Note: the PDK is modified. The flow below ran on IHP SG13G2 with a modified .lib file, in which the cells' delays, pin capacitances and power were randomly rescaled. The results are therefore not those of the original IHP SG13G2. The other PDK files (.lef, .gds, wire RC) are unchanged.

## src/rtl/led_anim_pkg.sv

```systemverilog
// Shared encodings for the LED pattern engine.
//   MODE_*  : values of the 2-bit mode selector
//   DIR_*   : direction flag meaning; LEFT/UP and RIGHT/DOWN share a bit
//             because a given pattern only ever uses one pair.
package led_anim_pkg;

  localparam logic [1:0] MODE_BOUNCE = 2'd0;
  localparam logic [1:0] MODE_ROTATE = 2'd1;
  localparam logic [1:0] MODE_FILL   = 2'd2;
  localparam logic [1:0] MODE_BLINK  = 2'd3;

  localparam logic DIR_LEFT  = 1'b0;
  localparam logic DIR_UP    = 1'b0;
  localparam logic DIR_RIGHT = 1'b1;
  localparam logic DIR_DOWN  = 1'b1;

endpackage

```

## src/rtl/led_animator_tick_gen.sv

```systemverilog
// Prescaler for the LED pattern engine.
// Ports:
//   iCLK    - clock
//   iRST_N  - synchronous active-low reset
//   en      - count enable; 0 freezes cnt
//   clr     - zero cnt (wins over counting)
//   period  - tick asserts once cnt reaches period, i.e. every period+1 enabled cycles
//   tick    - combinational step request: en & (cnt >= period)
module tick_gen #(
  parameter int PRESC_W = 26
) (
  input  logic               iCLK,
  input  logic               iRST_N,
  input  logic               en,
  input  logic               clr,
  input  logic [PRESC_W-1:0] period,
  output logic               tick
);

  logic [PRESC_W-1:0] cnt_q, cnt_d;

  // >= rather than == so a period lowered below the running count still
  // fires on the next enabled edge instead of wrapping the counter.
  assign tick = en & (cnt_q >= period);

  always_comb begin
    cnt_d = cnt_q;
    if (clr || tick) begin
      cnt_d = '0;
    end else if (en) begin
      cnt_d = cnt_q + PRESC_W'(1);
    end
  end

  always_ff @(posedge iCLK) begin
    if (!iRST_N) begin
      cnt_q <= '0;
    end else begin
      cnt_q <= cnt_d;
    end
  end

endmodule

```

## src/rtl/led_animator.sv

```systemverilog
// Selectable LED pattern generator (bounce / rotate / bar-fill / blink).
// Ports:
//   iCLK, iRST_N - clock and synchronous active-low reset
//   en           - 1 runs the prescaler and pattern, 0 freezes both
//   mode         - pattern select (see led_anim_pkg); a change restarts the pattern
//   period       - one step every period+1 enabled cycles
//   leds         - registered pattern
//   step         - pulse in the cycle a new pattern first shows on leds
//   wrap         - pulse when the pattern is back at its start state
module led_animator
  import led_anim_pkg::*;
#(
  parameter int WIDTH   = 18,
  parameter int PRESC_W = 26
) (
  input  logic               iCLK,
  input  logic               iRST_N,
  input  logic               en,
  input  logic [1:0]         mode,
  input  logic [PRESC_W-1:0] period,
  output logic [WIDTH-1:0]   leds,
  output logic               step,
  output logic               wrap
);

  localparam int                LVL_W   = $clog2(WIDTH + 1);
  localparam logic [LVL_W-1:0]  LVL_MAX = LVL_W'(WIDTH);
  localparam logic [WIDTH-1:0]  BIT0    = WIDTH'(1);

  logic [WIDTH-1:0] leds_q, leds_d;
  logic [1:0]       mode_q, mode_d;
  logic             dir_q, dir_d;
  logic [LVL_W-1:0] level_q, level_d;
  logic             step_q, step_d;
  logic             wrap_q, wrap_d;

  logic restart;
  logic tick;
  logic advance;

  assign restart = (mode != mode_q);
  // Restart outranks a pending tick; the prescaler is cleared in that cycle.
  assign advance = tick & ~restart;

  tick_gen #(
    .PRESC_W (PRESC_W)
  ) u_tick_gen (
    .iCLK   (iCLK),
    .iRST_N (iRST_N),
    .en     (en),
    .clr    (restart),
    .period (period),
    .tick   (tick)
  );

  always_comb begin
    leds_d  = leds_q;
    mode_d  = mode_q;
    dir_d   = dir_q;
    level_d = level_q;
    step_d  = 1'b0;
    wrap_d  = 1'b0;

    if (restart) begin
      mode_d  = mode;
      dir_d   = DIR_LEFT;
      level_d = '0;
      leds_d  = (mode == MODE_BOUNCE || mode == MODE_ROTATE) ? BIT0 : '0;
    end else if (advance) begin
      step_d = 1'b1;
      case (mode_q)
        MODE_BOUNCE: begin
          if (dir_q == DIR_LEFT && leds_q[WIDTH-1]) begin
            dir_d  = DIR_RIGHT;
            leds_d = leds_q >> 1;
          end else if (dir_q == DIR_RIGHT && leds_q[0]) begin
            dir_d  = DIR_LEFT;
            leds_d = leds_q << 1;
          end else if (dir_q == DIR_LEFT) begin
            leds_d = leds_q << 1;
          end else begin
            leds_d = leds_q >> 1;
          end
          wrap_d = (leds_d == BIT0);
        end
        MODE_ROTATE: begin
          leds_d = {leds_q[WIDTH-2:0], leds_q[WIDTH-1]};
          wrap_d = (leds_d == BIT0);
        end
        MODE_FILL: begin
          if (dir_q == DIR_UP) begin
            if (level_q == LVL_MAX) begin
              dir_d   = DIR_DOWN;
              level_d = level_q - LVL_W'(1);
            end else begin
              level_d = level_q + LVL_W'(1);
            end
          end else begin
            level_d = level_q - LVL_W'(1);
            if (level_q == LVL_W'(1)) dir_d = DIR_UP;
          end
          // Thermometer: low level_d bits lit.
          for (int i = 0; i < WIDTH; i++) begin
            leds_d[i] = (LVL_W'(i) < level_d);
          end
          wrap_d = (level_d == '0);
        end
        MODE_BLINK: begin
          leds_d = ~leds_q;
          wrap_d = (leds_q == '1);
        end
      endcase
    end
  end

  always_ff @(posedge iCLK) begin
    if (!iRST_N) begin
      leds_q  <= BIT0;
      mode_q  <= MODE_BOUNCE;
      dir_q   <= DIR_LEFT;
      level_q <= '0;
      step_q  <= 1'b0;
      wrap_q  <= 1'b0;
    end else begin
      leds_q  <= leds_d;
      mode_q  <= mode_d;
      dir_q   <= dir_d;
      level_q <= level_d;
      step_q  <= step_d;
      wrap_q  <= wrap_d;
    end
  end

  assign leds = leds_q;
  assign step = step_q;
  assign wrap = wrap_q;

endmodule

```

## config.mk

```make
export PLATFORM = ihp-sg13g2
export DESIGN_NAME = led_animator
export DESIGN_NICKNAME = d
export VERILOG_FILES = /design/src/rtl/led_anim_pkg.sv /design/src/rtl/led_animator_tick_gen.sv /design/src/rtl/led_animator.sv
export SDC_FILE = /design/constraint.sdc
export NUM_CORES = 1
export LEC_CHECK = 0
export ABC_CLOCK_PERIOD_IN_PS = 1770
export BUFFER_PORTS_ARGS = -buffer_cell sg13g2_buf_2
export CAP_MARGIN = 40
export CELL_PAD_IN_SITES_DETAIL_PLACEMENT = 0
export CELL_PAD_IN_SITES_GLOBAL_PLACEMENT = 2
export CORE_MARGIN = 20
export CORE_UTILIZATION = 30
export CTS_CLUSTER_SIZE = 8
export DETAILED_ROUTE_END_ITERATION = 16
export GPL_ROUTABILITY_DRIVEN = 0
export GPL_TIMING_DRIVEN = 0
export LIB_FILES = /design/modified/sg13g2_stdcell_typ_1p20V_25C.lib
export PLACE_DENSITY = 0.69
export SYNTH_ARGS = -nofsm -noshare
export SYNTH_HDL_FRONTEND = slang
export SYNTH_SLANG_ARGS = --single-unit
```

## constraint.sdc

```tcl
create_clock -name iCLK -period 1.77 [get_ports iCLK]
set_clock_uncertainty 0.1 [all_clocks]
set_input_delay 0.0885 -clock iCLK [delete_from_list [all_inputs] [get_ports iCLK]]
set_output_delay 0.0885 -clock iCLK [all_outputs]
set_load 0.05 [all_outputs]
```

## ihp-sg13g2_excerpts/config.mk

```make
# From ihp-sg13g2/config.mk (excerpt)
# A value set with ?= is a default, which the design's own settings replace.
export DONT_USE_CELLS += \
sg13g2_lgcp_1 \
sg13g2_sighold \
sg13g2_slgcp_1 \
sg13g2_dfrbp_2
export IO_PLACER_V ?= Metal2
export IO_PLACER_H ?= Metal3
export MIN_ROUTING_LAYER    ?= Metal2
export MAX_ROUTING_LAYER    ?= Metal5
```

## ihp-sg13g2_excerpts/tech.lef

```lef
# From ihp-sg13g2/lef/sg13g2_tech.lef (excerpt)
LAYER Metal2
  TYPE ROUTING ;
  DIRECTION VERTICAL ;
  PITCH 0.48 ;
  WIDTH 0.20 ;
END Metal2
LAYER Metal3
  TYPE ROUTING ;
  DIRECTION HORIZONTAL ;
  PITCH 0.42 ;
  WIDTH 0.20 ;
END Metal3
LAYER Metal4
  TYPE ROUTING ;
  DIRECTION VERTICAL ;
  PITCH 0.48 ;
  WIDTH 0.20 ;
END Metal4
LAYER Metal5
  TYPE ROUTING ;
  DIRECTION HORIZONTAL ;
  PITCH 0.42 ;
  WIDTH 0.20 ;
END Metal5
# From ihp-sg13g2/lef/sg13g2_stdcell.lef (excerpt)
SITE CoreSite
  CLASS CORE ;
  SIZE 0.48 BY 3.78 ;
END CoreSite
```

## ihp-sg13g2_excerpts/setRC.tcl

```tcl
# From ihp-sg13g2/setRC.tcl (excerpt)
# kohm/um and pF/um, for estimates until the routed wires are extracted.
set_layer_rc -layer Metal2 -resistance 2.53519E-03 -capacitance 1.69121E-04
set_layer_rc -layer Metal3 -resistance 1.54329E-03 -capacitance 1.82832E-04
set_layer_rc -layer Metal4 -resistance 6.31424E-04 -capacitance 1.66454E-04
set_layer_rc -layer Metal5 -resistance 6.84051E-04 -capacitance 8.57431E-05
set_wire_rc -signal -resistance 2.07259E-03 -capacitance 1.73072E-04
set_wire_rc -clock -resistance 2.48603E-03 -capacitance 1.44812E-04
```

## ihp-sg13g2_excerpts/modified/cells.lib

```liberty
/* modified .lib: these are not the original PDK's values */
/* An excerpt, not the whole library; the values are the modified ones that the flow read. It holds,
   for a selection of cell families, the type with the most total area after synthesis of the first
   run. It also covers part of the worst setup path after synthesis of the first run. Some of that
   path's arcs have their delay table, with only the index points near the path's slews and loads.
   Of an arc's conditions, only those that set its delay on the path are kept. The other tables are
   samples, cut to their first index points. Other cells, attributes and tables are omitted. */
/* /design/modified/sg13g2_stdcell_typ_1p20V_25C.lib (modified) */
library (sg13g2_stdcell_typ_1p20V_25C) {
  delay_model : table_lookup;
  capacitive_load_unit (1,pf);
  leakage_power_unit : "1pW";
  time_unit : "1ns";
  voltage_unit : "1V";
  nom_voltage : 1.2;
  power_lut_template (POWER_7x7ds1) {
    variable_1 : input_transition_time;
    variable_2 : total_output_net_capacitance;
  }
  lu_table_template (TIMING_DELAY_7x7ds1) {
    variable_1 : input_net_transition;
    variable_2 : total_output_net_capacitance;
  }
  power_lut_template (passive_POWER_7x1ds1) {
    variable_1 : input_transition_time;
  }
  cell (sg13g2_a221oi_1) {
    area : 14.5152;
    cell_leakage_power : 175.22;
    pin (Y) {
      direction : "output";
      function : "!((A1*A2)+(B1*B2)+C1)";
      timing () {
        related_pin : "A2";
        timing_sense : negative_unate;
        timing_type : combinational;
        when : "(A1 * !B1 * !B2 * !C1)";
        cell_fall (TIMING_DELAY_7x7ds1) {
          index_1 ("0.0966, 0.174");
          index_2 ("0.001, 0.0234");
          values ( \
            "0.0901613, 0.196514", \
            "0.114315, 0.230597" \
          );
        }
      }
      internal_power () {
        related_pin : "C1";
        rise_power (POWER_7x7ds1) {
          index_1 ("0.0186, 0.0966");
          index_2 ("0.001, 0.0234, 0.039");
          values ( \
            "0.00322496, 0.00349535, 0.00349625", \
            "0.00310097, 0.00328855, 0.00331848" \
          );
        }
      }
    }
    pin (A1) {
      direction : "input";
      capacitance : 0.00275889;
    }
    pin (A2) {
      direction : "input";
      capacitance : 0.0027923;
    }
    pin (B1) {
      direction : "input";
      capacitance : 0.00271981;
    }
    pin (B2) {
      direction : "input";
      capacitance : 0.00280915;
    }
    pin (C1) {
      direction : "input";
      capacitance : 0.00265599;
    }
  }
  cell (sg13g2_and3_1) {
    area : 12.7008;
    cell_leakage_power : 140.796;
    pin (X) {
      direction : "output";
      function : "(A*B*C)";
      timing () {
        related_pin : "A";
        timing_sense : positive_unate;
        timing_type : combinational;
        cell_rise (TIMING_DELAY_7x7ds1) {
          index_1 ("0.0186, 0.0966");
          index_2 ("0.001, 0.0234, 0.039");
          values ( \
            "0.0710213, 0.130751, 0.165482", \
            "0.096143, 0.156276, 0.191235" \
          );
        }
      }
    }
    pin (A) {
      direction : "input";
      capacitance : 0.00225679;
    }
    pin (B) {
      direction : "input";
      capacitance : 0.00223782;
    }
    pin (C) {
      direction : "input";
      capacitance : 0.00224501;
    }
  }
  cell (sg13g2_buf_16) {
    area : 45.36;
    pin (X) {
      direction : "output";
      function : "A";
      timing () {
        related_pin : "A";
        timing_sense : positive_unate;
        timing_type : combinational;
        cell_fall (TIMING_DELAY_7x7ds1) {
          index_1 ("0.0186, 0.0966, 0.174");
          index_2 ("0.001, 0.3744");
          values ( \
            "0.0757475, 0.155472", \
            "0.120188, 0.201466", \
            "0.149695, 0.233423" \
          );
        }
      }
    }
    pin (A) {
      direction : "input";
      capacitance : 0.0141514;
    }
  }
  cell (sg13g2_buf_8) {
    area : 23.5872;
    cell_leakage_power : 872.789;
    pin (X) {
      direction : "output";
      function : "A";
    }
    pin (A) {
      direction : "input";
      capacitance : 0.0071096;
    }
  }
  cell (sg13g2_dfrbpq_1) {
    area : 48.9888;
    cell_leakage_power : 816.826;
    pin (Q) {
      direction : "output";
      function : "IQ";
      timing () {
        related_pin : "CLK";
        timing_sense : non_unate;
        timing_type : rising_edge;
        cell_fall (TIMING_DELAY_7x7ds1) {
          index_1 ("0.0186, 0.0966");
          index_2 ("0.001, 0.0234");
          values ( \
            "0.158914, 0.215392", \
            "0.197651, 0.254259" \
          );
        }
      }
    }
    pin (CLK) {
      direction : "input";
      capacitance : 0.00227114;
      internal_power () {
        rise_power (passive_POWER_7x1ds1) {
          index_1 ("0.0186, 0.0966, 0.174");
          values ( \
            "0.00695948, 0.00671611, 0.00673275" \
          );
        }
      }
    }
    pin (D) {
      direction : "input";
      capacitance : 0.00116409;
    }
    pin (RESET_B) {
      direction : "input";
      capacitance : 0.00417106;
    }
    ff (IQ,IQN) {
      clear : "RESET_B'";
      clocked_on : "CLK";
      next_state : "D";
    }
  }
  cell (sg13g2_inv_1) {
    area : 5.4432;
    cell_leakage_power : 87.5744;
    pin (Y) {
      direction : "output";
      function : "!(A)";
      timing () {
        related_pin : "A";
        timing_sense : negative_unate;
        timing_type : combinational;
        cell_rise (TIMING_DELAY_7x7ds1) {
          index_1 ("0.0186, 0.0966");
          index_2 ("0.001, 0.0234, 0.039");
          values ( \
            "0.0154235, 0.0636727, 0.0961028", \
            "0.0298751, 0.0955342, 0.129256" \
          );
        }
      }
    }
    pin (A) {
      direction : "input";
      capacitance : 0.00283878;
    }
  }
  cell (sg13g2_mux2_1) {
    area : 18.144;
    cell_leakage_power : 399.069;
    pin (X) {
      direction : "output";
      function : "(!S*A0)+(S*A1)";
      timing () {
        related_pin : "S";
        timing_sense : negative_unate;
        timing_type : combinational;
        when : "(A0 * !A1)";
        cell_fall (TIMING_DELAY_7x7ds1) {
          index_1 ("0.0186, 0.0966");
          index_2 ("0.001, 0.0234");
          values ( \
            "0.138607, 0.204684", \
            "0.171992, 0.237997" \
          );
        }
      }
    }
    pin (A0) {
      direction : "input";
      capacitance : 0.00275274;
    }
    pin (A1) {
      direction : "input";
      capacitance : 0.00285576;
    }
    pin (S) {
      direction : "input";
      capacitance : 0.00499981;
    }
  }
  cell (sg13g2_nand2_1) {
    area : 7.2576;
    cell_leakage_power : 124.306;
    pin (Y) {
      direction : "output";
      function : "!(A*B)";
    }
    pin (A) {
      direction : "input";
      capacitance : 0.00279935;
    }
    pin (B) {
      direction : "input";
      capacitance : 0.00288878;
    }
  }
  cell (sg13g2_nand4_1) {
    area : 10.8864;
    pin (Y) {
      direction : "output";
      function : "!(A*B*C*D)";
      timing () {
        related_pin : "B";
        timing_sense : negative_unate;
        timing_type : combinational;
        cell_fall (TIMING_DELAY_7x7ds1) {
          index_1 ("0.0966, 0.174");
          index_2 ("0.001, 0.0234");
          values ( \
            "0.0776836, 0.22498", \
            "0.0924288, 0.249276" \
          );
        }
      }
    }
    pin (A) {
      direction : "input";
      capacitance : 0.0027849;
    }
    pin (B) {
      direction : "input";
      capacitance : 0.00292003;
    }
    pin (C) {
      direction : "input";
      capacitance : 0.0029382;
    }
    pin (D) {
      direction : "input";
      capacitance : 0.00290936;
    }
  }
  cell (sg13g2_nor2_1) {
    area : 7.2576;
    cell_leakage_power : 76.2896;
    pin (Y) {
      direction : "output";
      function : "!(A+B)";
      internal_power () {
        related_pin : "B";
        rise_power (POWER_7x7ds1) {
          index_1 ("0.0186, 0.0966, 0.174");
          index_2 ("0.001, 0.0234");
          values ( \
            "0.00212556, 0.00252312", \
            "0.00204618, 0.0022821", \
            "0.00219281, 0.00226105" \
          );
        }
      }
    }
    pin (A) {
      direction : "input";
      capacitance : 0.00270621;
    }
    pin (B) {
      direction : "input";
      capacitance : 0.00259796;
    }
  }
  cell (sg13g2_nor4_2) {
    area : 21.7728;
    pin (Y) {
      direction : "output";
      function : "!(A+B+C+D)";
      timing () {
        related_pin : "C";
        timing_sense : negative_unate;
        timing_type : combinational;
        cell_rise (TIMING_DELAY_7x7ds1) {
          index_1 ("0.0186, 0.0966, 0.174");
          index_2 ("0.001, 0.0468, 0.078");
          values ( \
            "0.103383, 0.414152, 0.622571", \
            "0.130136, 0.443671, 0.652721", \
            "0.14812, 0.471116, 0.680436" \
          );
        }
      }
    }
    pin (A) {
      direction : "input";
      capacitance : 0.0051254;
    }
    pin (B) {
      direction : "input";
      capacitance : 0.00508827;
    }
    pin (C) {
      direction : "input";
      capacitance : 0.00504813;
    }
    pin (D) {
      direction : "input";
      capacitance : 0.00492523;
    }
  }
  cell (sg13g2_o21ai_1) {
    area : 9.072;
    cell_leakage_power : 220.354;
    pin (Y) {
      direction : "output";
      function : "!((A1+A2)*B1)";
      timing () {
        related_pin : "A1";
        timing_sense : negative_unate;
        timing_type : combinational;
        cell_rise (TIMING_DELAY_7x7ds1) {
          index_1 ("0.0186, 0.0966");
          index_2 ("0.001, 0.0234");
          values ( \
            "0.0888992, 0.297424", \
            "0.126813, 0.340523" \
          );
        }
      }
    }
    pin (A1) {
      direction : "input";
      capacitance : 0.00296696;
    }
    pin (A2) {
      direction : "input";
      capacitance : 0.00293973;
    }
    pin (B1) {
      direction : "input";
      capacitance : 0.00282447;
    }
  }
  cell (sg13g2_or4_1) {
    area : 14.5152;
    cell_leakage_power : 158.86;
    pin (X) {
      direction : "output";
      function : "(A+B+C+D)";
      timing () {
        related_pin : "A";
        timing_sense : positive_unate;
        timing_type : combinational;
        cell_rise (TIMING_DELAY_7x7ds1) {
          index_1 ("0.0186, 0.0966");
          index_2 ("0.001, 0.0234");
          values ( \
            "0.0682255, 0.138563", \
            "0.111736, 0.181919" \
          );
        }
      }
    }
    pin (A) {
      direction : "input";
      capacitance : 0.00261373;
    }
    pin (B) {
      direction : "input";
      capacitance : 0.00252212;
    }
    pin (C) {
      direction : "input";
      capacitance : 0.00248903;
    }
    pin (D) {
      direction : "input";
      capacitance : 0.00240611;
    }
  }
  cell (sg13g2_tiehi) {
    area : 7.2576;
    cell_leakage_power : 52.2595;
    pin (L_HI) {
      direction : "output";
      function : "1";
    }
  }
  cell (sg13g2_xnor2_1) {
    area : 14.5152;
    cell_leakage_power : 186.976;
    pin (Y) {
      direction : "output";
      function : "!(A^B)";
    }
    pin (A) {
      direction : "input";
      capacitance : 0.00410391;
    }
    pin (B) {
      direction : "input";
      capacitance : 0.00371447;
    }
  }
  cell (sg13g2_xor2_1) {
    area : 14.5152;
    pin (X) {
      direction : "output";
      function : "(A^B)";
      timing () {
        related_pin : "A";
        timing_sense : positive_unate;
        timing_type : combinational;
        when : "!B";
        cell_fall (TIMING_DELAY_7x7ds1) {
          index_1 ("0.0186, 0.0966, 0.174");
          index_2 ("0.001, 0.0234");
          values ( \
            "0.0972992, 0.165601", \
            "0.129406, 0.198833", \
            "0.150986, 0.222336" \
          );
        }
      }
    }
    pin (A) {
      direction : "input";
      capacitance : 0.00419405;
    }
    pin (B) {
      direction : "input";
      capacitance : 0.003749;
    }
  }
}
```

# results with the modified .lib
# After elaboration in Yosys (flattened, before gate mapping)
# Index checks and enable logic that the tools add are counted.
# totals
word_cells	84
ff_bits	54
in_bits	31
out_inout_bits	20
# op_classes
add_sub_neg	3
eq_ne	11
bitwise	7
reduce_logical	14
order_cmp	19
n_mux	23
# op_table
operator	count
18-bit 2-to-1 mux	8
18-bit case mux with 4 select lines	1
4-bit by 5-bit less-than comparator with 1-bit output, first input constant	8
18-bit by 1-bit == test with 1-bit output, second input constant	2
26-bit by 1-bit adder with 26-bit output, second input constant	1
26-bit >= comparator	1
5-bit 2-to-1 mux	5
3-bit by 5-bit less-than comparator with 1-bit output, first input constant	4
18-bit == test, second input constant	1
18-bit inverter	1
1-bit by 5-bit less-than comparator with 1-bit output, first input constant	2
2-bit by 5-bit less-than comparator with 1-bit output, first input constant	2
5-bit less-than comparator, first input constant	2
1-bit 2-to-1 mux	7
5-bit by 1-bit adder with 5-bit output, second input constant	1
5-bit by 1-bit == test with 1-bit output, second input constant	1
5-bit == test, second input constant	1
5-bit zero test	1
5-bit by 1-bit subtractor with 5-bit output, second input constant	1
2-bit by 1-bit == test with 1-bit output, second input constant	2
2-bit == test, second input constant	2
2-bit zero test	2
1-bit inverter	4
1-bit case mux with 4 select lines	1
other kinds (11)	16

# Longest topological paths before layout
# Gate-level depths: netlist of the first run.
# depth
ltp_word	10
ltp_mapped	11
ltp_nobuf	7

# By module
# From an unflattened synthesis of the first run, not the netlist that was laid out.
# hier_totals
hier_cells	597
area_unflattened_um2	8420.0
# by_module_without_submodules
mod	area_each_um2	n_inst	cells_per_inst	seq_area_each_um2
led_animator	4791.3	1	369	1371.7
tick_gen	3628.7	1	228	1273.7

# Worst setup path after synthesis of the first run
# No wires, ideal clock.
# synth_path
path_type	reg-to-reg
startpoint	register u_tick_gen.cnt_q[22]
endpoint	register level_q[1]
arrival_time_ns	1.424
path_stages_with_launch	11
path_slack_ns	0.121
path_cell_list	dfrbpq_1 > buf_8 > xor2_1 > nor4_2 > nand4_1 > nor4_2 > a221oi_1 > buf_8 > buf_16 > a21oi_1 > mux2_1
# synth_via
elab_chain_cells	4
# synth_lines
element	line_no	source
start: declaration	led_animator_tick_gen.sv:20	logic [PRESC_W-1:0] cnt_q, cnt_d;
start signal: assignment	led_animator_tick_gen.sv:39	cnt_q <= cnt_d;
26-bit >= comparator	led_animator_tick_gen.sv:24	assign tick = en & (cnt_q >= period);
1-bit AND	led_animator_tick_gen.sv:24	
1-bit AND	led_animator.sv:43	assign advance = tick & ~restart;
2-bit AND reduction (no line)	--	
end signal: assignment	led_animator.sv:128	level_q <= level_d;
end: declaration	led_animator.sv:33	logic [LVL_W-1:0] level_q, level_d;
# Every way passes these cells.
# A chain may end at the register's enable or synchronous reset.

# Worst setup path in the final report of the first run
# layout_path
startpoint	register u_tick_gen.cnt_q[15]
endpoint	register leds_q[8] (netlist: leds[8])
# layout_via
elab_chain_cells	4
# layout_lines
element	line_no	source
26-bit >= comparator	led_animator_tick_gen.sv:24	
1-bit AND	led_animator_tick_gen.sv:24	
1-bit AND	led_animator.sv:43	
2-bit nonzero test (no line)	--	
end signal: assignment	led_animator.sv:125	leds_q <= leds_d;
end: declaration	led_animator.sv:30	logic [WIDTH-1:0] leds_q, leds_d;
# Every way passes these cells.

# Cells and area after synthesis of the first run, for the excerpt's cell types
# synth_cells_by_type
cell	count	total_area_um2
dfrbpq_1	54	2645.4
nor2_1	70	508.0
a221oi_1	27	391.9
buf_8	16	377.4
nand2_1	50	362.9
o21ai_1	37	335.7
xnor2_1	20	290.3
xor2_1	17	246.8
nand4_1	20	217.7
inv_1	38	206.8
and3_1	15	190.5
mux2_1	10	181.4
nor4_2	4	87.1
or4_1	4	58.1
buf_16	1	45.4
tiehi	1	7.3
other types (23)	249	2379.9
total	633	8532.5

# Slew, load and delay along the worst setup path after synthesis of the first run
# No wires, ideal clock.
# synth_path_start
path_type	reg-to-reg
launch_clock_arrival_ns	0.0000
# synth_path_arcs
cell	pins	edge_in_out	input_transition_ns	fanout	load_pF	cell_delay_ns
dfrbpq_1	CLK->Q	rise->fall	0.0000	1	0.0070	0.1648
buf_8	A->X	fall->fall	0.0326	6	0.0193	0.0914
xor2_1	A->X	fall->fall	0.0280	1	0.0050	0.1134
nor4_2	C->Y	fall->rise	0.0564	1	0.0030	0.1301
nand4_1	B->Y	rise->fall	0.1030	3	0.0106	0.1425
nor4_2	A->Y	fall->rise	0.1252	1	0.0028	0.1739
a221oi_1	A2->Y	rise->fall	0.1052	1	0.0070	0.1216
buf_8	A->X	fall->fall	0.0961	9	0.0479	0.1402
buf_16	A->X	fall->fall	0.0427	10	0.0270	0.0951
a21oi_1	A2->Y	fall->rise	0.0262	1	0.0050	0.0832
mux2_1	S->X	rise->fall	0.0855	1	0.0012	0.1677
# synth_capture
arrival_time_ns	1.4238
required_time_ns	1.5449
path_slack_ns	0.1211

# results with the modified .lib
==> flow_summary_export.csv, run 1 <==
group,metric,value,unit
clock_network,cts_max_level,3,
timing,slew-limit-headroom,0.863,
power_and_ir_drop,pwr-share-comb,0.118,
yosys,mappedNetlistArea,8530,sq um
yosys,synth-seq-cells,54,
floorplan,io_pins,51,
grt,antenna_found_initial,0,
yosys,synth_compound_gate_area_share,0.155,
grt,grt_max_degree,9,
cells_and_area,layout.cells.non_filler,814,
route,detail-route-antenna-nets,0,
clock_network,clkSlewWorstSetupHoldPaths,0.04,ns
route,dr.pass1.iters,5,
timing,setup_viol,52,
power_and_ir_drop,p_sw,0.418,mW
floorplan,initial_core_utilization,0.312,
yosys,fraction_of_synthesized_cell_area_in_xor_and_xnor_cells,0.0629,
route,wl_per_cell,28.6,um
job,timing.max_cap.violations,0,
cells_and_area,num-fill-cells,1812,
route,drt_first_iter_violations,267,
cells_and_area,drive_gt1_frac,0.233,
clock_network,cts_tree,"done",
floorplan,die_area,43500,sq um
grt,first_global_vias,5024,
yosys,ys.flop_type,"sg13g2_dfrbpq_1",
power_and_ir_drop,vdd.ir_drop.worst,7260,uV
floorplan,die_height,209,um
route,detailroute.via_count,4984,
setup_path,setup.worst_path.class,"reg -> reg",
timing,fmax,501,MHz
placement,numPlacedInstances,771,
grt,groute.usage.overall,0.0721,
setup_path,r2r_end,"leds[8]",
outcome,status,"finished, violations left",
yosys,dominant_combinational_cell_family_by_area_after_synthesis,"simple AND/OR/NAND/NOR gates",
timing,grt_setup_unrepaired,"true",
timing,number_of_hold_violations_in_the_final_report,0,
cells_and_area,final_util,0.397,
setup_path,crit-reg2reg-launch,"u_tick_gen.cnt_q[15]",
clock_network,cts.sink_count,54,
setup_path,worst_ep_arrival_time,1.98,ns
grt,overflow,0,
setup_path,cp_max_fo,5,
setup_path,reg2reg_setup_slack,-0.23,ns
clock_network,number_of_buffers_created_by_cts,9,
floorplan,fp.coreArea,27400,sq um
timing,worst_slew_pin_slew,0.342,ns
cells_and_area,antenna_cells_inserted,0,
timing,layout_min_cycle_time,2.00,ns
clock_network,root_cell_of_the_clock_tree,"sg13g2_buf_8",
placement,hpwlAfterDp,18000,um
setup_path,critical_path.startpoint_type,"flop",
cells_and_area,nets,845,
yosys,yosysWarnings,1,
min_path,min_to,"leds[0]",
min_path,hold_path_startpoint,"iRST_N",
power_and_ir_drop,p_clk_frac,0.350,
min_path,holdPathStages,3,
grt,wire_length_of_the_first_global_routing_pass,35100,um
yosys,post_synth_mux_area_share,0.0257,
timing,drv_slew,0,
floorplan,die_width,209,um
timing,final_critical_path_setup_slack,-0.225,ns
outcome,violations,"negative setup slack",
yosys,syn_inst,633,
floorplan,number_of_tap_cells_inserted,0,
power_and_ir_drop,pwr_density_cell,181,nW/um^2
placement,io_buffers,49,
clock_network,cts.path.max_buffers,2,
route,drt-vias-per-instance,6.12,
min_path,holdCritPathClass,"in -> reg",
setup_path,critical_path_endpoint_category,"flop",
power_and_ir_drop,power_report.internal_total,1.54,mW
yosys,syn_area_per_cell,13.5,sq um
yosys,synth_cell_types,39,
clock_network,clock_latency_reported_for_the_late_side_of_the_worst_skew_pair,0.22,ns
yosys,synth-simple-area-share,0.327,
route,drt_wl_total,23200,um
timing,drv_fanout,0,
setup_path,critical_path_required,1.75,ns
cells_and_area,area_delta_synth_final,27.3,%
timing,final_min_period_over_clock_period,1.13,
power_and_ir_drop,power.sequential.fraction,0.531,
power_and_ir_drop,power.static_leakage,1030,nW
power_and_ir_drop,switching_part_of_the_total,0.213,
setup_path,worst_reg_to_reg_cells,11,
yosys,ys_seq_area_frac,0.310,
route,drc_errors,0,
floorplan,core.rowCount,43,
cells_and_area,most-common-layout-cells,"sg13g2_buf_2, sg13g2_buf_1, sg13g2_tiehi, sg13g2_nand2_1, sg13g2_nor2_1",
cells_and_area,mostFrequentLayoutCell,"sg13g2_buf_2",
synthesized netlist by cell type (2+ instances only):
master | n | area (sq um)
sg13g2_or2_1 | 6 | 54.4
sg13g2_a21o_1 | 6 | 76.2
sg13g2_xnor2_1 | 20 | 290
sg13g2_a221oi_1 | 27 | 392
sg13g2_buf_4 | 2 | 29.0
sg13g2_and2_1 | 14 | 127
sg13g2_and3_1 | 15 | 191
sg13g2_nor2b_1 | 21 | 191
sg13g2_buf_8 | 16 | 377
sg13g2_dfrbpq_1 | 54 | 2650
sg13g2_buf_1 | 32 | 232
sg13g2_nor2_1 | 70 | 508
sg13g2_o21ai_1 | 37 | 336
sg13g2_or4_1 | 4 | 58.1
sg13g2_inv_1 | 38 | 207
sg13g2_nor4_2 | 4 | 87.1
sg13g2_nor4_1 | 7 | 76.2
sg13g2_and4_1 | 4 | 58.1
sg13g2_a22oi_1 | 17 | 184
sg13g2_nor3_1 | 26 | 236
sg13g2_xor2_1 | 17 | 247
sg13g2_nand3b_1 | 2 | 25.4
sg13g2_mux2_1 | 10 | 181
sg13g2_or3_1 | 4 | 50.8
sg13g2_nand4_1 | 20 | 218
sg13g2_nand2b_1 | 33 | 299
sg13g2_nand3_1 | 20 | 181
sg13g2_nand2_1 | 50 | 363
sg13g2_a21oi_1 | 35 | 318
sg13g2_buf_2 | 13 | 118
worst max-delay path: stages (launching register included):
cell and delay [ns]:
sg13g2_dfrbpq_2 0.21, sg13g2_nor2b_2 0.04, sg13g2_or3_2 0.18, sg13g2_or4_1 0.22, sg13g2_nor4_2 0.15, sg13g2_a221oi_1 0.16, sg13g2_buf_8 0.14, sg13g2_buf_16 0.09
sg13g2_buf_16 0.09, sg13g2_buf_16 0.09, sg13g2_a221oi_1 0.28, sg13g2_nor3_2 0.10
worst max path at each step:
stage          slack, ns    endpoint                  from  depth (start not counted)
2_1_floorplan       0.12  level_q[1]  u_tick_gen.cnt_q[22]                         10
3_3_place_gp       -0.28     leds[8]  u_tick_gen.cnt_q[22]                         10
3_5_place_dp       -0.80     leds[8]   u_tick_gen.cnt_q[4]                         12
4_1_cts            -0.28     leds[8]  u_tick_gen.cnt_q[15]                         11
5_1_grt            -0.42     leds[8]  u_tick_gen.cnt_q[24]                         11
6_report           -0.23     leds[8]  u_tick_gen.cnt_q[15]                         11
sequential cells by signal, summed over array words and instances (netlist names):
name and flops:
dir_q 1, wrap 1, u_tick_gen.cnt_q 26, step 1
level_q 5, leds 18, mode_q 2
routing by layer:
metal | part of all wire | wire (um) | GRT usage
Metal5 | 0 | 0 | 0
Metal4 | 0.040 | 933 | 0.000823
Metal2 | 0.51 | 11800 | 0.176
Metal3 | 0.45 | 10500 | 0.117
cell families (layout without fill, tap and decap cells):
family	after synthesis	in the layout
flip-flops	54	54
XOR/XNOR	37	37
buffers and inverters	102	230
AO/OA/AOI/OAI	123	123
multiplexers	11	11
other	1	54
AND/OR/NAND/NOR	305	305
final cells by class:
cell class / count / area, sq um / share of cell area
Buffer: 57 / 780 / 0.0718
Clock buffer: 11 / 230 / 0.0212
Inverter: 38 / 207 / 0.0190
Multi-Input combinational cell: 476 / 5130 / 0.473
Sequential cell: 54 / 2670 / 0.245
Tie cell: 54 / 392 / 0.0361
Timing Repair Buffer: 124 / 1450 / 0.134
metrics by stage:
stage                     setup TNS (ns)  cell area, sq um  hold WS [ns]  power (mW)  setup slack (ns)
after detailed placement          -30.32              9620         0.177        1.24            -0.796
final                              -5.84             10900        0.0445        1.96            -0.225
after global placement             -4.23              9360         0.176        1.23            -0.275
after floorplan                        0              8920        0.0640        1.17             0.121
after global routing              -15.30             10900        0.0352        2.05            -0.421
after CTS                          -9.16             10500        0.0281        1.96            -0.283
power groups by stage:
stage          registers [mW]  clock network [mW]  logic (mW)
3_5_place_dp             1.06                   0       0.182
2_1_floorplan            1.06                   0       0.108
3_3_place_gp             1.06                   0       0.171
4_1_cts                  1.04               0.712       0.206
6_report                 1.04               0.688       0.232
5_1_grt                  1.04               0.759       0.253
timing repair:
| item | in CTS | in global routing |
|---|---|---|
| resized for setup | 73 | 50 |
| hold buffers | 5 | 0 |
| setup buffers | 28 | 9 |
| pin swaps | 29 | 36 |
| endpoints found under the hold margin | 3 | 0 |
| endpoints found under the setup margin | 52 | 52 |
No activity file was read; power rests on OpenSTA's default activity.
==> run 2: changes to the inputs <==
--- a/config.mk
+++ b/config.mk
@@ -6,7 +6,6 @@
 export NUM_CORES = 1
 export LEC_CHECK = 0
 export ABC_CLOCK_PERIOD_IN_PS = 1770
-export BUFFER_PORTS_ARGS = -buffer_cell sg13g2_buf_2
 export CAP_MARGIN = 40
 export CELL_PAD_IN_SITES_DETAIL_PLACEMENT = 0
 export CELL_PAD_IN_SITES_GLOBAL_PLACEMENT = 2
@@ -14,10 +13,11 @@
 export CORE_UTILIZATION = 30
 export CTS_CLUSTER_SIZE = 8
 export DETAILED_ROUTE_END_ITERATION = 16
+export DONT_BUFFER_PORTS = 1
 export GPL_ROUTABILITY_DRIVEN = 0
 export GPL_TIMING_DRIVEN = 0
 export LIB_FILES = /design/modified/sg13g2_stdcell_typ_1p20V_25C.lib
-export PLACE_DENSITY = 0.69
+export PLACE_DENSITY = 0.65
 export SYNTH_ARGS = -nofsm -noshare
 export SYNTH_HDL_FRONTEND = slang
 export SYNTH_SLANG_ARGS = --single-unit
# results with the modified .lib
==> flow_summary_export.csv, run 2 (synthesis results as in run 1) <==
group,metric,value,unit
outcome,status,"finished, violations left",
outcome,violations,"negative setup slack",
grt,grt_max_degree,9,
placement,hpwlAfterDp,17900,um
setup_path,critical_path_endpoint_category,"flop",
route,detail-route-antenna-nets,0,
route,drt_wl_total,22900,um
setup_path,worst_ep_arrival_time,1.89,ns
timing,fmax,524,MHz
floorplan,fp.coreArea,27400,sq um
placement,io_buffers,0,
timing,grt_setup_unrepaired,"true",
power_and_ir_drop,pwr-share-comb,0.099,
cells_and_area,nets,788,
floorplan,core.rowCount,43,
setup_path,critical_path.startpoint_type,"flop",
power_and_ir_drop,power_report.internal_total,1.52,mW
setup_path,slowest_cell_on_the_critical_path,"sg13g2_dfrbpq_1",
cells_and_area,antenna_cells_inserted,0,
power_and_ir_drop,p_clk_frac,0.359,
setup_path,critical_path_required,1.75,ns
power_and_ir_drop,power.static_leakage,1050,nW
timing,worst_hold_slack,0.0176,ns
grt,antenna_found_initial,0,
clock_network,cts_tree,"done",
grt,groute.usage.overall,0.0714,
clock_network,number_of_buffers_created_by_cts,9,
setup_path,worstPathBufferInverterCount,3,
cells_and_area,number_of_flip_flops_under_the_largest_register_name,26,
setup_path,family_of_cells_with_the_greatest_summed_delay_on_the_critical_path,"buffers and inverters",
setup_path,cpPeakStageDelay,0.34,ns
cells_and_area,area_delta_synth_final,21.7,%
cells_and_area,most-common-layout-cells,"sg13g2_buf_1, sg13g2_tiehi, sg13g2_nor2_1, sg13g2_nand2_1, sg13g2_dfrbpq_1",
floorplan,die_width,209,um
floorplan,die_height,209,um
route,wirelength_metal2,11600,um
setup_path,crit_top_cell,"sg13g2_buf_1",
power_and_ir_drop,p_sw,0.411,mW
min_path,holdCritPathClass,"in -> reg",
setup_path,cp_max_fo,8,
cells_and_area,drive_gt1_frac,0.189,
clock_network,cts_max_level,3,
floorplan,initial_core_utilization,0.312,
route,drt_first_iter_violations,280,
timing,worst_slew_pin_slew,0.338,ns
timing,layout_min_cycle_time,1.91,ns
power_and_ir_drop,switching_part_of_the_total,0.212,
clock_network,clock_latency_reported_for_the_late_side_of_the_worst_skew_pair,0.22,ns
grt,first_global_vias,4783,
job,timing.max_cap.violations,0,
route,metal3RoutedLength,10000,um
route,highest_routing_layer_actually_used,"Metal4",
route,dr.pass1.iters,5,
route,wl_metal4,1300,um
clock_network,clkSlewWorstSetupHoldPaths,0.04,ns
cells_and_area,largest-register,"u_tick_gen.cnt_q",
floorplan,io_pins,51,
timing,drv_fanout,0,
route,drt-vias-per-instance,6.36,
timing,final_min_period_over_clock_period,1.08,
power_and_ir_drop,pwr_density_cell,186,nW/um^2
timing,number_of_hold_violations_in_the_final_report,0,
power_and_ir_drop,power.sequential.fraction,0.541,
setup_path,crit_path_cell_trace,"buf_2, nand2b_1, and2_1, buf_1, buf_1, a22oi_1, o21ai_1, or2_1, a221oi_1, nor3_2",
floorplan,die_area,43500,sq um
timing,slew-limit-headroom,0.865,
cells_and_area,mostFrequentLayoutCell,"sg13g2_buf_1",
route,drc_errors,0,
setup_path,setup.worst_path.class,"reg -> reg",
cells_and_area,final_util,0.379,
timing,final_critical_path_setup_slack,-0.138,ns
grt,wire_length_of_the_first_global_routing_pass,34100,um
route,detailroute.via_count,4812,
clock_network,cts.path.max_buffers,2,
floorplan,number_of_tap_cells_inserted,0,
clock_network,cts.sink_count,54,
grt,overflow,0,
clock_network,root_cell_of_the_clock_tree,"sg13g2_buf_8",
route,wl_per_cell,30.3,um
timing,setup_viol,52,
power_and_ir_drop,vdd.ir_drop.worst,2880,uV
placement,place_ws,-0.806,ns
timing,drv_slew,0,
run 2: cell types whose count changed in the layout (fill, tap and decap cells not counted), moves of 6 or more:
cell / previous run / this run
sg13g2_buf_1: 70 / 58
sg13g2_buf_4: 0 / 6
sg13g2_buf_2: 79 / 29
sg13g2_nor2_2: 24 / 18
sg13g2_nor2_1: 46 / 52
run 2: final timing paths:
check / depth (start not counted) / end / slack (ns) / startpoint
max: 10 / leds[8] / -0.14 / leds[0]
max reg2reg: 10 / leds[8] / -0.14 / leds[0]
min reg2reg: 2 / u_tick_gen.cnt_q[9] / 0.29 / u_tick_gen.cnt_q[9]
min: 4 / leds[12] / 0.02 / iRST_N
run 2: final cells by class:
type	count	area, sq um
sequential	54	2670
tie	54	392
inverter	38	207
clock buffer	11	230
timing repair buffer	67	945
buffer	57	811
fill	1808	17000
multi-input combinational	476	5130
run 2: metal layers:
layer | vias to the layer above | track usage
Metal4 | 0 | 0.00370
Metal1 | 2430 | -
Metal5 | - | 0
Metal2 | 2198 | 0.176
Metal3 | 184 | 0.113
run 2: tightest hold or removal path, stage by stage:
cell            delay [ns]
sg13g2_nand2_1        0.03
sg13g2_buf_8          0.08
sg13g2_a21o_1         0.07
sg13g2_nor4_2         0.03
run 2: power groups by stage:
stage	Combinational (mW)	Sequential, mW	Clock [mW]
2_1_floorplan	0.108	1.06	0
3_3_place_gp	0.140	1.06	0
3_5_place_dp	0.150	1.06	0
4_1_cts	0.184	1.05	0.725
5_1_grt	0.209	1.05	0.768
6_report	0.192	1.05	0.695
run 2: stage by stage:
step / cell area, sq um / cells / power (mW) / TNS [ns]
floorplan: 8920 / 686 / 1.17 / 0
global placement: 8920 / 686 / 1.20 / -5.12
detailed placement: 9180 / 722 / 1.21 / -31.98
CTS: 10200 / 755 / 1.96 / -5.72
global route: 10400 / 757 / 2.02 / -13.33
finish: 10400 / 757 / 1.93 / -4.64
run 2: repair_timing:
item                       CTS  global route
hold endpoints to repair     3             0
hold buffers                 5             0
resized for setup          105            21
pin swaps                   57            14
setup endpoints to repair   52            52
setup buffers               23             3
==> run 3: changes to the inputs <==
--- a/config.mk
+++ b/config.mk
@@ -9,7 +9,7 @@
 export CAP_MARGIN = 40
 export CELL_PAD_IN_SITES_DETAIL_PLACEMENT = 0
 export CELL_PAD_IN_SITES_GLOBAL_PLACEMENT = 2
-export CORE_MARGIN = 20
+export CORE_MARGIN = 22
 export CORE_UTILIZATION = 30
 export CTS_CLUSTER_SIZE = 8
 export DETAILED_ROUTE_END_ITERATION = 16
# results with the modified .lib
==> flow_summary_export.csv, run 3 (synthesis results as in run 1) <==
group,metric,value,unit
route,drt-vias-per-instance,6.33,
power_and_ir_drop,p_sw,0.428,mW
grt,overflow,0,
cells_and_area,layout.cells.non_filler,764,
outcome,status,"finished, violations left",
clock_network,number_of_buffers_created_by_cts,9,
setup_path,setup.worst_path.class,"reg -> reg",
timing,drv_slew,0,
route,drc_errors,0,
floorplan,io_pins,51,
route,dr.pass1.iters,4,
job,timing.max_cap.violations,0,
cells_and_area,antenna_cells_inserted,0,
setup_path,r2r_end,"leds[10]",
timing,final_min_period_over_clock_period,1.09,
route,wl_metal4,1100,um
route,wirelength_metal2,11900,um
power_and_ir_drop,vdd.ir_drop.worst,2650,uV
timing,drv_fanout,0,
clock_network,clkSlewWorstSetupHoldPaths,0.04,ns
cells_and_area,footprint_of_the_multi_input_gates,5170,sq um
outcome,violations,"negative setup slack",
route,wl_per_cell,30.6,um
timing,number_of_hold_violations_in_the_final_report,0,
grt,grt_max_degree,9,
power_and_ir_drop,switching_part_of_the_total,0.219,
setup_path,crit_top_cell,"sg13g2_buf_16",
power_and_ir_drop,power.sequential.fraction,0.536,
clock_network,root_cell_of_the_clock_tree,"sg13g2_buf_8",
cells_and_area,number_of_flip_flops_under_the_largest_register_name,26,
cells_and_area,mostFrequentLayoutCell,"sg13g2_buf_1",
cells_and_area,num-fill-cells,1874,
setup_path,crit_path_end,"leds[10]",
timing,grt_setup_unrepaired,"true",
floorplan,core.rowCount,44,
timing,fmax,517,MHz
route,drt_first_iter_violations,292,
power_and_ir_drop,power.static_leakage,1080,nW
power_and_ir_drop,power_report.internal_total,1.52,mW
clock_network,cts_max_level,3,
setup_path,crit-reg2reg-launch,"u_tick_gen.cnt_q[14]",
clock_network,clock_latency_reported_for_the_late_side_of_the_worst_skew_pair,0.22,ns
floorplan,die_area,45200,sq um
timing,setup_viol,52,
clock_network,cts.sink_count,54,
clock_network,cts_tree,"done",
min_path,holdCritPathClass,"in -> reg",
placement,numPlacedInstances,722,
setup_path,critical_path_endpoint_category,"flop",
setup_path,cpPeakStageDelay,0.21,ns
setup_path,slowest_cell_on_the_critical_path,"sg13g2_dfrbpq_2",
route,metal3RoutedLength,10300,um
setup_path,worst_reg_to_reg_cells,13,
placement,hpwlAfterDp,18100,um
cells_and_area,nets,795,
floorplan,die_height,213,um
clock_network,cts.path.max_buffers,2,
power_and_ir_drop,pwr_density_cell,187,nW/um^2
timing,worst_slew_pin_slew,0.346,ns
route,drt_wl_total,23400,um
floorplan,initial_core_utilization,0.305,
setup_path,family_of_cells_with_the_greatest_summed_delay_on_the_critical_path,"simple AND/OR/NAND/NOR gates",
floorplan,number_of_tap_cells_inserted,0,
grt,antenna_found_initial,0,
cells_and_area,area_delta_synth_final,22.2,%
grt,groute.usage.overall,0.0702,
placement,place_ws,-0.814,ns
setup_path,critical_path.startpoint_type,"flop",
timing,worst_hold_slack,0.0211,ns
setup_path,crit_path_cell_trace,"buf_1, nand2b_1, nand4_1, or4_1, nor4_2, a221oi_1, buf_8, buf_16, buf_2, buf_16, buf_16, and3_1, nor3_2",
floorplan,fp.coreArea,28000,sq um
setup_path,reg2reg_setup_slack,-0.16,ns
timing,fin_tns_setup,-4.78,ns
route,detailroute.via_count,4835,
grt,wire_length_of_the_first_global_routing_pass,35400,um
cells_and_area,sequential_cell_area,2670,sq um
setup_path,timing.critical_path.from,"u_tick_gen.cnt_q[14]",
timing,final_critical_path_setup_slack,-0.164,ns
setup_path,critical_path_required,1.75,ns
route,detail-route-antenna-nets,0,
timing,slew-limit-headroom,0.862,
grt,first_global_vias,4897,
setup_path,cp_max_fo,8,
power_and_ir_drop,pwr-share-comb,0.100,
floorplan,die_width,213,um
cells_and_area,largest-register,"u_tick_gen.cnt_q",
placement,io_buffers,0,
timing,layout_min_cycle_time,1.93,ns
cells_and_area,most-common-layout-cells,"sg13g2_buf_1, sg13g2_tiehi, sg13g2_nand2_1, sg13g2_nor2_1, sg13g2_dfrbpq_1",
setup_path,worst_ep_arrival_time,1.92,ns
setup_path,worstPathBufferInverterCount,6,
cells_and_area,drive_gt1_frac,0.205,
power_and_ir_drop,p_clk_frac,0.364,
setup_path,cp_num_cells,13,
==> run 3: cell count changes in the layout (fill, tap and decap cells not counted), moves of 2 or more <==
cell / change
sg13g2_nor2_2: +6
sg13g2_buf_2: +10
sg13g2_buf_4: -4
sg13g2_nor2_1: -6
sg13g2_buf_1: +3
sg13g2_buf_8: -2
==> run 3: worst min-delay path by stage <==
stage / start / to / slack [ns] / depth (start not counted)
after global routing: en / u_tick_gen.cnt_q[0] / 0.01 / 3
after floorplan: mode[0] / mode_q[0] / 0.06 / 1
after CTS: en / u_tick_gen.cnt_q[0] / 0.01 / 3
after detailed placement: mode[1] / mode_q[1] / 0.07 / 1
after global placement: mode[1] / mode_q[1] / 0.07 / 1
final: en / u_tick_gen.cnt_q[0] / 0.02 / 3
==> run 3: per-layer routing <==
metal   track usage  vias up  share of wire
Metal5            0        -        0.00086
Metal4      0.00316        2          0.047
Metal3        0.110      148           0.44
Metal2        0.176     2252           0.51
Metal1            -     2433              -
==> run 3: final cells by class <==
type / count / share of cell area
Timing Repair Buffer: 74 / 0.0932
Sequential cell: 54 / 0.256
Buffer: 57 / 0.0758
Multi-Input combinational cell: 476 / 0.495
Clock buffer: 11 / 0.0221
Tie cell: 54 / 0.0376
Inverter: 38 / 0.0200
==> run 3: power by group through the flow <==
| stage | combinational [mW] | clock, mW | sequential (mW) |
|---|---|---|---|
| 6_report | 0.196 | 0.711 | 1.05 |
| 5_1_grt | 0.214 | 0.781 | 1.05 |
| 4_1_cts | 0.185 | 0.735 | 1.05 |
| 3_5_place_dp | 0.151 | 0 | 1.06 |
| 3_3_place_gp | 0.140 | 0 | 1.06 |
| 2_1_floorplan | 0.108 | 0 | 1.06 |
==> run 3: repair_timing <==
item,in CTS,in global routing
hold endpoints to repair,4,0
resized for setup,101,36
pin swaps,52,22
hold buffers,5,0
setup buffers,22,11
endpoints found under the setup margin,52,52
==> run 3: tightest hold or removal path: cells and delay by family <==
| family | cells | cell delay [ns] |
|---|---|---|
| xor+xnor | 1 | 0.10 |
| buf+inv | 1 | 0.08 |
| simple gates | 1 | 0.04 |
==> run 3: metrics by stage <==
step	area (sq um)	utilization	power [mW]
2_1_floorplan	8920	-	1.17
3_3_place_gp	8920	0.318	1.20
3_5_place_dp	9180	0.328	1.21
4_1_cts	10200	0.365	1.97
5_1_grt	10400	0.372	2.04
6_report	10400	0.372	1.95
